File: config.mk
export PLATFORM = asap7
export DESIGN_NAME = fetch_unit
export DESIGN_NICKNAME = d
export VERILOG_FILES = /design/src/rtl/fetch_pkg.sv /design/src/rtl/pc_next_sel.sv /design/src/rtl/fetch_unit.sv
export SDC_FILE = /design/constraint.sdc
export NUM_CORES = 1
export LEC_CHECK = 0
export BUFFER_PORTS_ARGS = -buffer_cell BUFx3_ASAP7_75t_R
export CAP_MARGIN = 10
export CELL_PAD_IN_SITES_DETAIL_PLACEMENT = 1
export CELL_PAD_IN_SITES_GLOBAL_PLACEMENT = 1
export CORE_MARGIN = 1
export CORE_UTILIZATION = 33
export CORNER = BC
export DETAILED_ROUTE_END_ITERATION = 8
export PLACE_DENSITY = 0.83
export SLEW_MARGIN = 10
export SYNTH_ARGS = -nofsm -noshare
export SYNTH_HDL_FRONTEND = slang
export SYNTH_SLANG_ARGS = --single-unit
File: constraint.sdc
# times in ps, capacitances in fF
create_clock -name clk -period 220 [get_ports clk]
set_input_delay 33 -clock clk [delete_from_list [all_inputs] [get_ports clk]]
set_output_delay 33 -clock clk [all_outputs]
set_load 1 [all_outputs]
File: src/rtl/fetch_pkg.sv
// Shared constants for the fetch stage: FSM state encodings and the
// instruction words the stage recognises or injects.
package fetch_pkg;

  typedef logic [1:0] state_t;

  localparam state_t ST_BOOT = 2'd0;
  localparam state_t ST_RUN  = 2'd1;
  localparam state_t ST_HALT = 2'd2;

  localparam logic [31:0] NOP_INSN  = 32'h0000_0013;
  localparam logic [31:0] HALT_INSN = 32'h0000_0073;

endpackage

File: src/rtl/pc_next_sel.sv
// Next-PC priority mux: stall > halt > jump > branch > sequential increment.
// Redirect targets are word-aligned here; misaligned requests raise a strobe.
module pc_next_sel
  import fetch_pkg::*;
#(
  parameter int unsigned ADDR_W = 8
) (
  input  logic [ADDR_W-1:0] pc,
  input  logic [31:0]       instr,
  input  logic              stall,
  input  logic              jump,
  input  logic [ADDR_W-1:0] jump_target,
  input  logic              branch_taken,
  input  logic [ADDR_W-1:0] branch_target,
  output logic [ADDR_W-1:0] next_pc_c,
  output logic              cnt_en_c,
  output logic              halt_c,
  output logic              misalign_c
);

  always_comb begin
    next_pc_c  = pc;
    cnt_en_c   = 1'b0;
    halt_c     = 1'b0;
    misalign_c = 1'b0;
    if (!stall) begin
      cnt_en_c = 1'b1;
      if (instr == HALT_INSN) begin
        halt_c = 1'b1;
      end else if (jump) begin
        next_pc_c  = {jump_target[ADDR_W-1:2], 2'b00};
        misalign_c = |jump_target[1:0];
      end else if (branch_taken) begin
        next_pc_c  = {branch_target[ADDR_W-1:2], 2'b00};
        misalign_c = |branch_target[1:0];
      end else begin
        next_pc_c = pc + ADDR_W'(4);
      end
    end
  end

endmodule

File: src/rtl/fetch_unit.sv
// PC register and fetch control for the single-cycle core: BOOT bubble,
// RUN with zero-latency fetch, terminal HALT, sticky misalign, saturating count.
module fetch_unit
  import fetch_pkg::*;
#(
  parameter int unsigned          ADDR_W   = 8,
  parameter logic [ADDR_W-1:0]    RESET_PC = '0,
  parameter int unsigned          CNT_W    = 16
) (
  input  logic              clk,
  input  logic              rst_n,
  output logic [ADDR_W-1:0] imem_addr,
  input  logic [31:0]       imem_instr,
  input  logic              stall,
  input  logic              jump,
  input  logic [ADDR_W-1:0] jump_target,
  input  logic              branch_taken,
  input  logic [ADDR_W-1:0] branch_target,
  output logic [31:0]       instr_out,
  output logic [ADDR_W-1:0] pc_out,
  output logic              instr_valid,
  output logic              halted,
  output logic              misalign_err,
  output logic [CNT_W-1:0]  fetch_count
);

  state_t              state, state_nxt;
  logic [ADDR_W-1:0]   pc, pc_nxt;
  logic [CNT_W-1:0]    cnt, cnt_nxt;
  logic                mis, mis_nxt;

  logic [ADDR_W-1:0]   sel_pc_c;
  logic                sel_cnt_en_c;
  logic                sel_halt_c;
  logic                sel_misalign_c;

  pc_next_sel #(
    .ADDR_W (ADDR_W)
  ) u_sel (
    .pc            (pc),
    .instr         (imem_instr),
    .stall         (stall),
    .jump          (jump),
    .jump_target   (jump_target),
    .branch_taken  (branch_taken),
    .branch_target (branch_target),
    .next_pc_c     (sel_pc_c),
    .cnt_en_c      (sel_cnt_en_c),
    .halt_c        (sel_halt_c),
    .misalign_c    (sel_misalign_c)
  );

  // State, PC, counter and sticky flag; reset overrides every state.
  always_ff @(posedge clk) begin
    if (!rst_n) begin
      state <= ST_BOOT;
      pc    <= RESET_PC;
      cnt   <= '0;
      mis   <= 1'b0;
    end else begin
      state <= state_nxt;
      pc    <= pc_nxt;
      cnt   <= cnt_nxt;
      mis   <= mis_nxt;
    end
  end

  // Next-state logic; only RUN lets the selector touch architectural state.
  always_comb begin
    state_nxt = state;
    pc_nxt    = pc;
    cnt_nxt   = cnt;
    mis_nxt   = mis;
    case (state)
      ST_BOOT: state_nxt = ST_RUN;
      ST_RUN: begin
        pc_nxt = sel_pc_c;
        if (sel_halt_c) begin
          state_nxt = ST_HALT;
        end
        if (sel_cnt_en_c && (cnt != '1)) begin
          cnt_nxt = cnt + CNT_W'(1);
        end
        if (sel_misalign_c) begin
          mis_nxt = 1'b1;
        end
      end
      ST_HALT: state_nxt = ST_HALT;
      default: state_nxt = ST_BOOT;
    endcase
  end

  // Instruction path stays combinational so RUN has zero fetch latency.
  assign imem_addr    = pc;
  assign pc_out       = pc;
  assign instr_valid  = (state == ST_RUN);
  assign instr_out    = (state == ST_RUN) ? imem_instr : NOP_INSN;
  assign halted       = (state == ST_HALT);
  assign misalign_err = mis;
  assign fetch_count  = cnt;

endmodule

* After elaboration in Yosys (flattened, before gate mapping)
Index checks and enable logic that the tools add are counted.
Storage, ports and cells: register bits 27, bits of input ports 53, output and inout port bits 67, word-level logic and storage cells 32
Operators by class: add/subtract/negate cells 2, equality and inequality tests 5, muxes and demuxes 12, bitwise gates (word level) 2, reduce and logical (&&, ||, !) cells 7
Operators by type and width (count):
- $eq A32 B7 Y1 const B | 1
- $mux W32 | 1
- $add A16 B1 Y16 const B | 1
- $mux W8 | 2
- $ne A16 B16 Y1 const B | 1
- $add A8 B3 Y8 const B | 1
- $mux W1 | 7
- $pmux W2 S3 | 1
- $reduce_and A2 Y1 | 2
- $reduce_or A2 Y1 | 2
- $reduce_and A3 Y1 | 1
- $eq A2 B1 Y1 const B | 1
- $eq A2 B2 Y1 const B | 1
- $logic_not A2 Y1 | 1
- $mux W2 | 1
- $ne A2 B1 Y1 const B | 1
- $not A1 Y1 | 2
- $logic_and A1 B1 Y1 | 1

* Longest topological paths before layout
Gate-level depths: netlist of the first run.
depth in word-level cells 6, depth in mapped cells 6, depth with buffers taken out 5

* Cells and area by module
Synthesis of the first run repeated with hierarchy kept, for this count alone.
Second synthesis, totals: cells, all modules 276, area total of the unflattened synthesis 31.216 µm²
By module, submodules not included:
- fetch_unit | instances 1, cells each 204, area an instance 23.970 µm²
- pc_next_sel | instances 1, cells each 72, area an instance 7.246 µm²

* Least setup slack after synthesis of the first run
No wires, ideal clock.
kind flip-flop to flip-flop, from register cnt[0], in the netlist fetch_count[0], to register cnt[15], in the netlist fetch_count[15], library setup time 15.3 ps, data arrival time 192.0 ps, required time 204.7 ps, setup slack 12.8 ps, stages on the path, launching flop included 7, clock period less this slack 207.2 ps, cells stage by stage DFFHQNx1 > OR3x1 > OR5x1 > BUFx3 > OR5x1 > OA21x2 > NOR2x2
Between the ends: longest elaborated chain between the ends 3, elaborated cells on any way between the ends 4
RTL lines:
- start: declaration | RTL line fetch_unit.sv:29 | logic [CNT_W-1:0] cnt, cnt_nxt;
- start signal: assignment | RTL line fetch_unit.sv:63 | cnt <= cnt_nxt;
- branches (longest 3 deep; another with $add A16 B1 Y16)
Several ways; the timed one is not identified. A chain may end at the register's enable or synchronous reset.

* Worst setup path after layout of the first run
from register state[0], to output instr_out[2]
Between the ends: longest elaborated chain between the ends 2
RTL lines:
- start: declaration | RTL line fetch_unit.sv:27 | state_t state, state_nxt;
- start signal: assignment | RTL line fetch_unit.sv:61 | state <= state_nxt;
- $eq A2 B1 Y1 | RTL line fetch_unit.sv:97 | assign instr_out = (state == ST_RUN) ? imem_instr : NOP_INSN;
- $mux W32 | RTL line fetch_unit.sv:97
- end: declaration | RTL line fetch_unit.sv:19 | output logic [31:0] instr_out,
No other way between the ends.

==> reports/metrics.yaml, run 1 <==
synth_top_area_frac: 0.270
critPathKind: "register to output pin"
area_growth_pct: 44.8
synth_area_leader_cell: "DFFHQNx1"
place_congestion: 0.578
finalWirelength_um: 773
maxCapViolCount: 0
die_area_um2: 122
rows: 33
postRouteAntennaNets: 0
drive_above_1_share: 0.475
final_cell_area_um2: 39.1
finalCritPeriodShare: 0.959
status: "completed"
syn-instance-count: 245
dp_hpwl_um: 643
dpl_cell_area_um2: 38.6
die_h_um: 11.0
grt.total_usage: 0.0767
avgRoutedWirePerCell_um: 1.82
htree_levels: 1
rsz0062_at_grt: "false"
cts_made_buffers: 3
grt-ovfl-total: 0
cp_max_fo: 17
tightest_slew_ps: 59.0
die_w_um: 11.0
synth-main-ff-cell: "DFFHQNx1"
cts.sinks: 25
fin_worst_skew_ps: 3.90
finalMaxSlewViolations: 0
period_minus_slack_ps: 211
netlist_top_cells_area: "DFFHQNx1, AND3x1, OR4x1"
drt_iter0_drc: 58
grt_pass1_wl_um: 1240
finalSetupViolations: 0
setup_ws_ps: 9.04
synth_seq_cells: 25
num_io_pins: 120
clockBufferDepth: 2
ys_async_sr_fraction: 0
dp_slack_ps: 14.7
ys_types: 30
grt_pass1_vias: 2690
hold_ws_ps: 20.3
cts-resized-gates: 0
tritoncts: "built"
dp_cells: 419
avgViaCountPerCell: 6.23
critPathLaunchType: "register"
slew_headroom: 0.816
syn_area_per_cell_um2: 0.110
synth_area_um2: 27.0
clk_latency_ps: 38
hold_path_class: "input pin to register"
num_vias: 2640
yosysSeqAreaShare: 0.270
hold_viol_final: 0
max_freq_mhz: 4740
n_antenna_cell: 0
drc: 0
cts-root-buf: "BUFx2"
worstSetupEndpointType: "output pin"
initial_core_util: 0.336
final_cells: 424
m3_length_um: 335
yosys_warnings: 1
routed.top_layer: "M5"
drtPass1Iterations: 4
clk_pin_slew_ps: 34
grt_max_degree: 33
wl_m2_um: 280
wl_m4_um: 120
portBuffers: 115
fillers: 607
p_leak_nw: 26.6
nets: 412
crit_required_ps: 187
peakVddDrop_mv: 2.60
core_um2: 80.4
finalSetupTns_ps: 0
p_per_area_nw_per_um2: 10300
cp.arrival_ps: 178
state kept, by name (all words and copies together) (netlist names):
| register | count |
|---|---|
| misalign_err | 1 |
| fetch_count | 16 |
| state | 2 |
| imem_addr | 6 |
timing repair:
action	in CTS	in global routing
setup buffers	0	1
hold buffers	0	0
setup endpoints to repair	0	17
worst max-delay path: stages (launching register included):
cell	delay [ps]
DFFHQNx1	43
BUFx3	21
INVx1	13
BUFx3	25
AND3x1	22
BUFx3	13
final cells by class:
type                            instances  area, µm²  area share
Multi-Input combinational cell        160       16.4       0.419
Sequential cell                        25       7.29       0.186
Tie cell                                4      0.175     0.00447
Tap cell                               66       1.92      0.0492
Timing Repair Buffer                  129       11.3       0.289
Clock buffer                            4      0.452      0.0116
Inverter                               36       1.57      0.0403
power by group:
| group | total [mW] | internal, mW | switching [mW] |
|---|---|---|---|
| logic | 0.119 | 0.0727 | 0.0465 |
| registers | 0.178 | 0.175 | 0.00350 |
| clock network | 0.105 | 0.0497 | 0.0550 |
logic make-up (layout without fill, tap and decap cells):
group           after synthesis  after routing  share of synthesized area
other cells                   1              4                    0.00162
xor+xnor                      6              6                     0.0367
buf+inv                      59            169                      0.121
compound gates               37             37                      0.160
flops                        25             25                      0.270
simple gates                117            117                      0.410
final timing paths:
path / startpoint / end / slack (ps) / cells past startpoint
max: state[0]$_SDFFE_PN0P_ / instr_out[2] / 9 / 5
min: rst_n / fetch_count[8]$_SDFFE_PN0P_ / 20 / 2
max reg2reg: fetch_count[1]$_SDFFE_PN0P_ / fetch_count[15]$_SDFFE_PN0P_ / 11 / 5
min reg2reg: misalign_err$_SDFFE_PN0P_ / misalign_err$_SDFFE_PN0P_ / 48 / 2
layer usage:
layer	track usage	up-vias
M1	-	1072
M2	0.155	1356
M3	0.137	167
M4	0.0585	45
M5	0.0304	0
M6	0	0
M7	0	-
cell usage in the layout, fill, tap and decap left out:
cell type and instances:
BUFx3 129, OA21x2 7, DFFHQNx1 25, XNOR2x1 2, AND2x4 2, AO21x1 9, OA211x2 7, OR2x2 2
NOR2x2 1, NOR3x1 3, OR5x1 6, BUFx2 3, OA222x2 1, AOI22x1 1, BUFx12 1, OA221x2 1
TIELOx1 4, AND2x2 12, NOR2x1 3, AND3x1 45, OR4x1 17, XNOR2x2 4, AO22x1 2, OR3x1 16
INVx1 36, OAI21x1 5, AO221x1 1, AO32x1 1, AOI211x1 2, NAND2x1 9, AND5x1 1
stage by stage:
step / utilization / total power [mW]
detailed placement: 0.480 / 0.304
floorplan: - / 0.244
finish: 0.487 / 0.402
CTS: 0.486 / 0.402
global route: 0.487 / 0.414
global placement: 0.480 / 0.303
synthesized netlist by cell type, types with 3 or more instances:
library cell  count
OA21x2            7
AO21x1            9
OA211x2           7
XNOR2x2           4
AND3x1           45
OR5x1             6
NOR2x1            3
OR3x1            16
OR4x1            17
OAI21x1           5
AND2x2           12
NOR3x1            3
INVx1            36
NAND2x1           9
DFFHQNx1         25
BUFx2            22
Power figures use the tool's default switching activity.
==> inputs of run 2 (changes only) <==
--- a/config.mk
+++ b/config.mk
@@ -7,10 +7,8 @@
 export LEC_CHECK = 0
 export BUFFER_PORTS_ARGS = -buffer_cell BUFx3_ASAP7_75t_R
 export CAP_MARGIN = 10
-export CELL_PAD_IN_SITES_DETAIL_PLACEMENT = 1
-export CELL_PAD_IN_SITES_GLOBAL_PLACEMENT = 1
 export CORE_MARGIN = 1
-export CORE_UTILIZATION = 33
+export CORE_UTILIZATION = 46
 export CORNER = BC
 export DETAILED_ROUTE_END_ITERATION = 8
 export PLACE_DENSITY = 0.83
==> run 2 against run 1 <==
Register-to-register slack improved by 2 ps. Non-clock buffer count decreased by 2. Sequential cell count unchanged. Critical path depth unchanged. Final cell count decreased by 2.8%. Clock-buffer cell count unchanged. Clock power decreased by 29%. Clock skew decreased by 0.65 ps. Die area decreased by 23%. Largest power group unchanged.
==> reports/metrics.yaml, run 2 (synthesis gave the netlist of run 1 again) <==
status: "completed"
core_um2: 57.6  # -28%
worstSetupEndpointType: "output pin"
finalCritPeriodShare: 0.963  # +0.00435
clk_latency_ps: 36  # about the same
grt.total_usage: 0.0941  # +0.0174
fin_worst_skew_ps: 3.26  # -0.646 ps
final_util: 0.669  # +0.182
drive_above_1_share: 0.472  # -0.00295
fillers: 347  # -43%
tightest_slew_ps: 59.0  # +0.0746 ps
finalMaxSlewViolations: 0  # unchanged
n_antenna_cell: 0  # unchanged
grt_max_degree: 33  # unchanged
crit_required_ps: 187  # about the same
largest_reg_flops: 16  # unchanged
layout_common_cells: "BUFx3, AND3x1, INVx1, DFFHQNx1, OR4x1"
period_minus_slack_ps: 212  # +0.957 ps
dp_hpwl_um: 601  # -6.5%
layout_commonest_cell: "BUFx3"
hold_path_class: "input pin to register"
finalSetupViolations: 0  # unchanged
maxCapViolCount: 0  # unchanged
peakVddDrop_mv: 2.48  # -4.9%
portBuffers: 115  # unchanged
clk_pin_slew_ps: 30  # -3 ps
cp.arrival_ps: 179  # about the same
final_cells: 412  # -2.8%
finalSetupTns_ps: 0  # unchanged
num_io_pins: 120  # unchanged
die_h_um: 9.66  # -13%
drtPass1Iterations: 4  # unchanged
max_freq_mhz: 4720  # -0.45%
cp_max_fo: 30  # +13
cts_made_buffers: 3  # unchanged
p_per_area_nw_per_um2: 9640  # -6.3%
drt_iter0_drc: 49  # -16%
clockBufferDepth: 2  # unchanged
num_vias: 2708  # +2.6%
hold_viol_final: 0  # unchanged
cts.sinks: 25  # unchanged
place_congestion: 0.605  # +4.7%
postRouteAntennaNets: 0  # unchanged
nets: 410  # -0.49%
avgRoutedWirePerCell_um: 1.73  # -5.2%
dp_cells: 408  # -2.6%
slew_headroom: 0.816  # about the same
area_growth_pct: 42.6
cts-root-buf: "BUFx2"
tritoncts: "built"
avgViaCountPerCell: 6.57  # +5.6%
finalWirelength_um: 712  # -7.9%
die_w_um: 9.66  # -13%
grt_pass1_vias: 2663  # -1.0%
grt-ovfl-total: 0  # unchanged
critPathLaunchType: "register"
rows: 28  # -15%
die_area_um2: 93.3  # -23%
initial_core_util: 0.469  # +0.133
grt_pass1_wl_um: 1120  # -9.5%
critPathKind: "register to output pin"
htree_levels: 1  # unchanged
p_leak_nw: 26.3  # -1.1%
drc: 0  # unchanged
rsz0062_at_grt: "false"
-- run 2: changes by cell type in the layout (fill, tap and decap cells not counted), sizes merged --
| cell | delta |
|---|---|
| BUF | -2 |
-- run 2: cell type report --
class	instances	area, µm²	area share
well taps	56	1.63	0.0424
inverters	36	1.57	0.0409
clock buffers	4	0.292	0.00757
tie cells	4	0.175	0.00454
flip-flops and latches	25	7.29	0.189
repair buffers	127	11.1	0.289
multi-input cells	160	16.4	0.426
-- run 2: what timing repair did --
action | in CTS | in global routing
gates resized for setup | 0 | 1
hold buffers | 0 | 0
setup buffers | 0 | 0
hold endpoints to repair | 0 | 0
setup endpoints to repair | 0 | 29
-- run 2: path summary, 6_finish.rpt --
check | from | endpoint | slack (ps) | cells past startpoint
setup / recovery | state[0]$_SDFFE_PN0P_ | instr_out[2] | 8 | 5
hold / removal | rst_n | fetch_count[9]$_SDFFE_PN0P_ | 24 | 2
setup reg to reg | fetch_count[1]$_SDFFE_PN0P_ | fetch_count[15]$_SDFFE_PN0P_ | 14 | 5
hold reg to reg | misalign_err$_SDFFE_PN0P_ | misalign_err$_SDFFE_PN0P_ | 47 | 2
-- run 2: critical path: stages, from the launching register on --
cell	delay, ps
DFFHQNx1	42
BUFx3	22
INVx1	12
BUFx4f	27
AND3x1	23
BUFx3	13
-- run 2: through the flow --
step / area (µm²) / hold WS (ps) / power, mW / worst slack [ps]
floorplan: 27.1 / 44.5 / 0.244 / 12.8
global placement: 38.2 / 45.6 / 0.302 / 17.0
detailed placement: 38.2 / 46.1 / 0.303 / 15.3
CTS: 38.5 / 21.9 / 0.372 / 4.52
global route: 38.5 / 22.4 / 0.381 / 0.343
finish: 38.5 / 23.7 / 0.371 / 8.08
-- run 2: layer usage --
layer,vias to the layer above,routed length [µm],track usage
M7,-,0,0
M6,0,0,0
M5,0,48,0.0430
M4,59,142,0.0821
M3,246,300,0.172
M2,1336,219,0.169
M1,1067,-,-
-- run 2: report_power, final --
part / total, mW / internal [mW] / switching [mW]
Sequential: 0.178 / 0.175 / 0.00347
Combinational: 0.118 / 0.0720 / 0.0461
Clock: 0.0749 / 0.0245 / 0.0504
Total: 0.371 / 0.271 / 0.100
==> inputs of run 3 (changes only) <==
--- a/config.mk
+++ b/config.mk
@@ -7,7 +7,6 @@
 export LEC_CHECK = 0
 export BUFFER_PORTS_ARGS = -buffer_cell BUFx3_ASAP7_75t_R
 export CAP_MARGIN = 10
-export CORE_MARGIN = 1
 export CORE_UTILIZATION = 46
 export CORNER = BC
 export DETAILED_ROUTE_END_ITERATION = 8
==> constraint.sdc (replaced) <==
# times in ps, capacitances in fF
create_clock -name clk -period 210 [get_ports clk]
set_input_delay 31.5 -clock clk [delete_from_list [all_inputs] [get_ports clk]]
set_output_delay 31.5 -clock clk [all_outputs]
set_load 1 [all_outputs]
==> run 3 against run 2 <==
Register-to-register slack lost 6 ps. Global-route usage fell by 0.19 points. Sequential power grew 4%. Non-clock buffer count grew 6. Final area grew 1.6%. Die area unchanged. Clock power increased by 7.3%. Critical endpoint is now fetch_count[15]$_SDFFE_PN0P_. Critical path depth is the same. Clock-buffer cell count unchanged.
==> reports/metrics.yaml, run 3 (synthesis gave the netlist of run 1 again) <==
grt_pass1_vias: 2630  # -1.2%
worstSetupEndpointType: "register"
drive_above_1_share: 0.483  # +0.0115
setup_ws_ps: 7.91  # -0.171 ps
drc: 0  # unchanged
layout_common_cells: "BUFx3, AND3x1, INVx1, DFFHQNx1, OR4x1"
finalMaxSlewViolations: 0  # unchanged
finalCritPeriodShare: 0.962
final_cell_area_um2: 39.1  # +1.6%
area_growth_pct: 44.8
final_util: 0.679  # +0.0104
critPathBufInv: 0  # -4
finalSetupViolations: 0  # unchanged
cts_made_buffers: 3  # unchanged
grt.total_usage: 0.0922  # -0.00192
avgViaCountPerCell: 6.28  # -4.5%
tightest_slew_ps: 57.1  # -1.90 ps
core_um2: 57.6  # unchanged
slowest_delay_ps: 52  # +10 ps
fin_worst_skew_ps: 2.82  # -0.439 ps
reg2reg_depth: 5  # unchanged
die_h_um: 9.66  # unchanged
cp_slowest_cell: "OR5x1"
cts-root-buf: "BUFx2"
r2r-end: "fetch_count[15]$_SDFFE_PN0P_"
crit_required_ps: 239  # +52 ps
layout_commonest_cell: "BUFx3"
wl_m2_um: 226  # +3.2%
drtPass1Iterations: 4  # unchanged
finalWirelength_um: 700  # -1.7%
hold_path_class: "input pin to register"
die_w_um: 9.66  # unchanged
clockBufferDepth: 2  # unchanged
wl_m4_um: 129  # -9.2%
grt_pass1_wl_um: 1110  # -0.98%
rsz0062_at_grt: "false"
rrSetupSlack_ps: 8  # -6 ps
slew_headroom: 0.821  # +0.00595
r2r_start: "fetch_count[5]$_SDFFE_PN0P_"
dp_hpwl_um: 587  # -2.3%
clk_latency_ps: 37  # about the same
num_io_pins: 120  # unchanged
die_area_um2: 93.3  # unchanged
htree_levels: 1  # unchanged
num_vias: 2623  # -3.1%
cp_max_fo: 8  # -73%
dpl_cell_area_um2: 38.6  # +1.1%
dp_slack_ps: 8.51  # -6.77 ps
initial_core_util: 0.469  # unchanged
finalSetupTns_ps: 0  # unchanged
max_freq_mhz: 4950
cts_setup_buffers: 0  # unchanged
grt_max_degree: 33  # unchanged
cp_common_cell: "OR5x1"
peakVddDrop_mv: 2.34  # -5.5%
tritoncts: "built"
largest_reg_flops: 16  # unchanged
drt_iter0_drc: 72  # +47%
hold_viol_final: 0  # unchanged
cp.arrival_ps: 231  # +52 ps
period_minus_slack_ps: 202
m3_length_um: 298  # -0.67%
postRouteAntennaNets: 0  # unchanged
rows: 28  # unchanged
nets: 416  # +1.5%
maxCapViolCount: 0  # unchanged
hold_path_startpoint: "rst_n"
critPathTopFamily: "simple AND/OR/NAND/NOR gates"
portBuffers: 115  # unchanged
cts.sinks: 25  # unchanged
avgRoutedWirePerCell_um: 1.67  # -3.1%
grt-ovfl-total: 0  # unchanged
min_to: "fetch_count[9]$_SDFFE_PN0P_"
place_congestion: 0.604  # -0.25%
status: "completed"
p_per_area_nw_per_um2: 10100  # +4.3%
hold_path_depth: 2  # unchanged
critPathKind: "register to register"
p_leak_nw: 27.1  # +3.3%
cp_cell_sequence: "OR3x1 > OR5x1 > OR5x1 > OA21x2 > NOR2x2"
clk_pin_slew_ps: 31  # about the same
critPathLaunchType: "register"
n_antenna_cell: 0  # unchanged
## run 3: cell types whose count changed in the layout (fill, tap and decap cells not counted)
cell	delta
INVx1	-1
BUFx6f	+1
BUFx3	+5
INVx2	+1
## run 3: per-stage QoR
stage | std cells | power (mW) | hold WS (ps)
3_5_place_dp | 413 | 0.318 | 45.5
4_1_cts | 417 | 0.392 | 20.2
3_3_place_gp | 413 | 0.317 | 45.6
5_1_grt | 418 | 0.403 | 20.0
2_1_floorplan | 248 | 0.255 | 44.5
6_report | 418 | 0.393 | 20.8
## run 3: metal layers
metal | track usage | part of all wire
M7 | 0 | 0
M6 | 0 | 0
M5 | 0.0435 | 0.064
M4 | 0.0839 | 0.18
M3 | 0.164 | 0.43
M2 | 0.167 | 0.32
## run 3: how the worst max path moves through the flow
stage / slack, ps / end / cells past startpoint / from
floorplan: 3 / fetch_count[15]$_SDFFE_PN0P_ / 6 / fetch_count[0]$_SDFFE_PN0P_
global placement: 10 / imem_addr[7]$_SDFFE_PN0P_ / 6 / imem_instr[15]
detailed placement: 9 / imem_addr[7]$_SDFFE_PN0P_ / 6 / imem_instr[15]
CTS: 1 / instr_out[14] / 5 / state[0]$_SDFFE_PN0P_
global route: 3 / instr_out[21] / 5 / state[0]$_SDFFE_PN0P_
finish: 8 / fetch_count[15]$_SDFFE_PN0P_ / 5 / fetch_count[5]$_SDFFE_PN0P_
## run 3: timing repair
action                                  in CTS  in global routing
hold buffers                                 0                  0
endpoints found under the setup margin      30                 30
cloned                                       0                  1
gates resized for setup                      2                  4
## run 3: area by class of cell
class,count,area (µm²)
Multi-Input combinational cell,160,16.4
Sequential cell,25,7.29
Fill cell,322,18.5
Tap cell,56,1.63
Tie cell,4,0.175
Inverter,36,1.59
Timing Repair Buffer,133,11.7
Clock buffer,4,0.292
## run 3: worst reg2reg max path, stage by stage (launching register included)
cell and delay (ps):
DFFHQNx1 43, OR3x1 25, OR5x1 52, OR5x1 45, OA21x2 23, NOR2x2 7
## run 3: power by group
part	internal [mW]	switching, mW
clock	0.0257	0.0548
combinational	0.0772	0.0497
sequential	0.183	0.00290
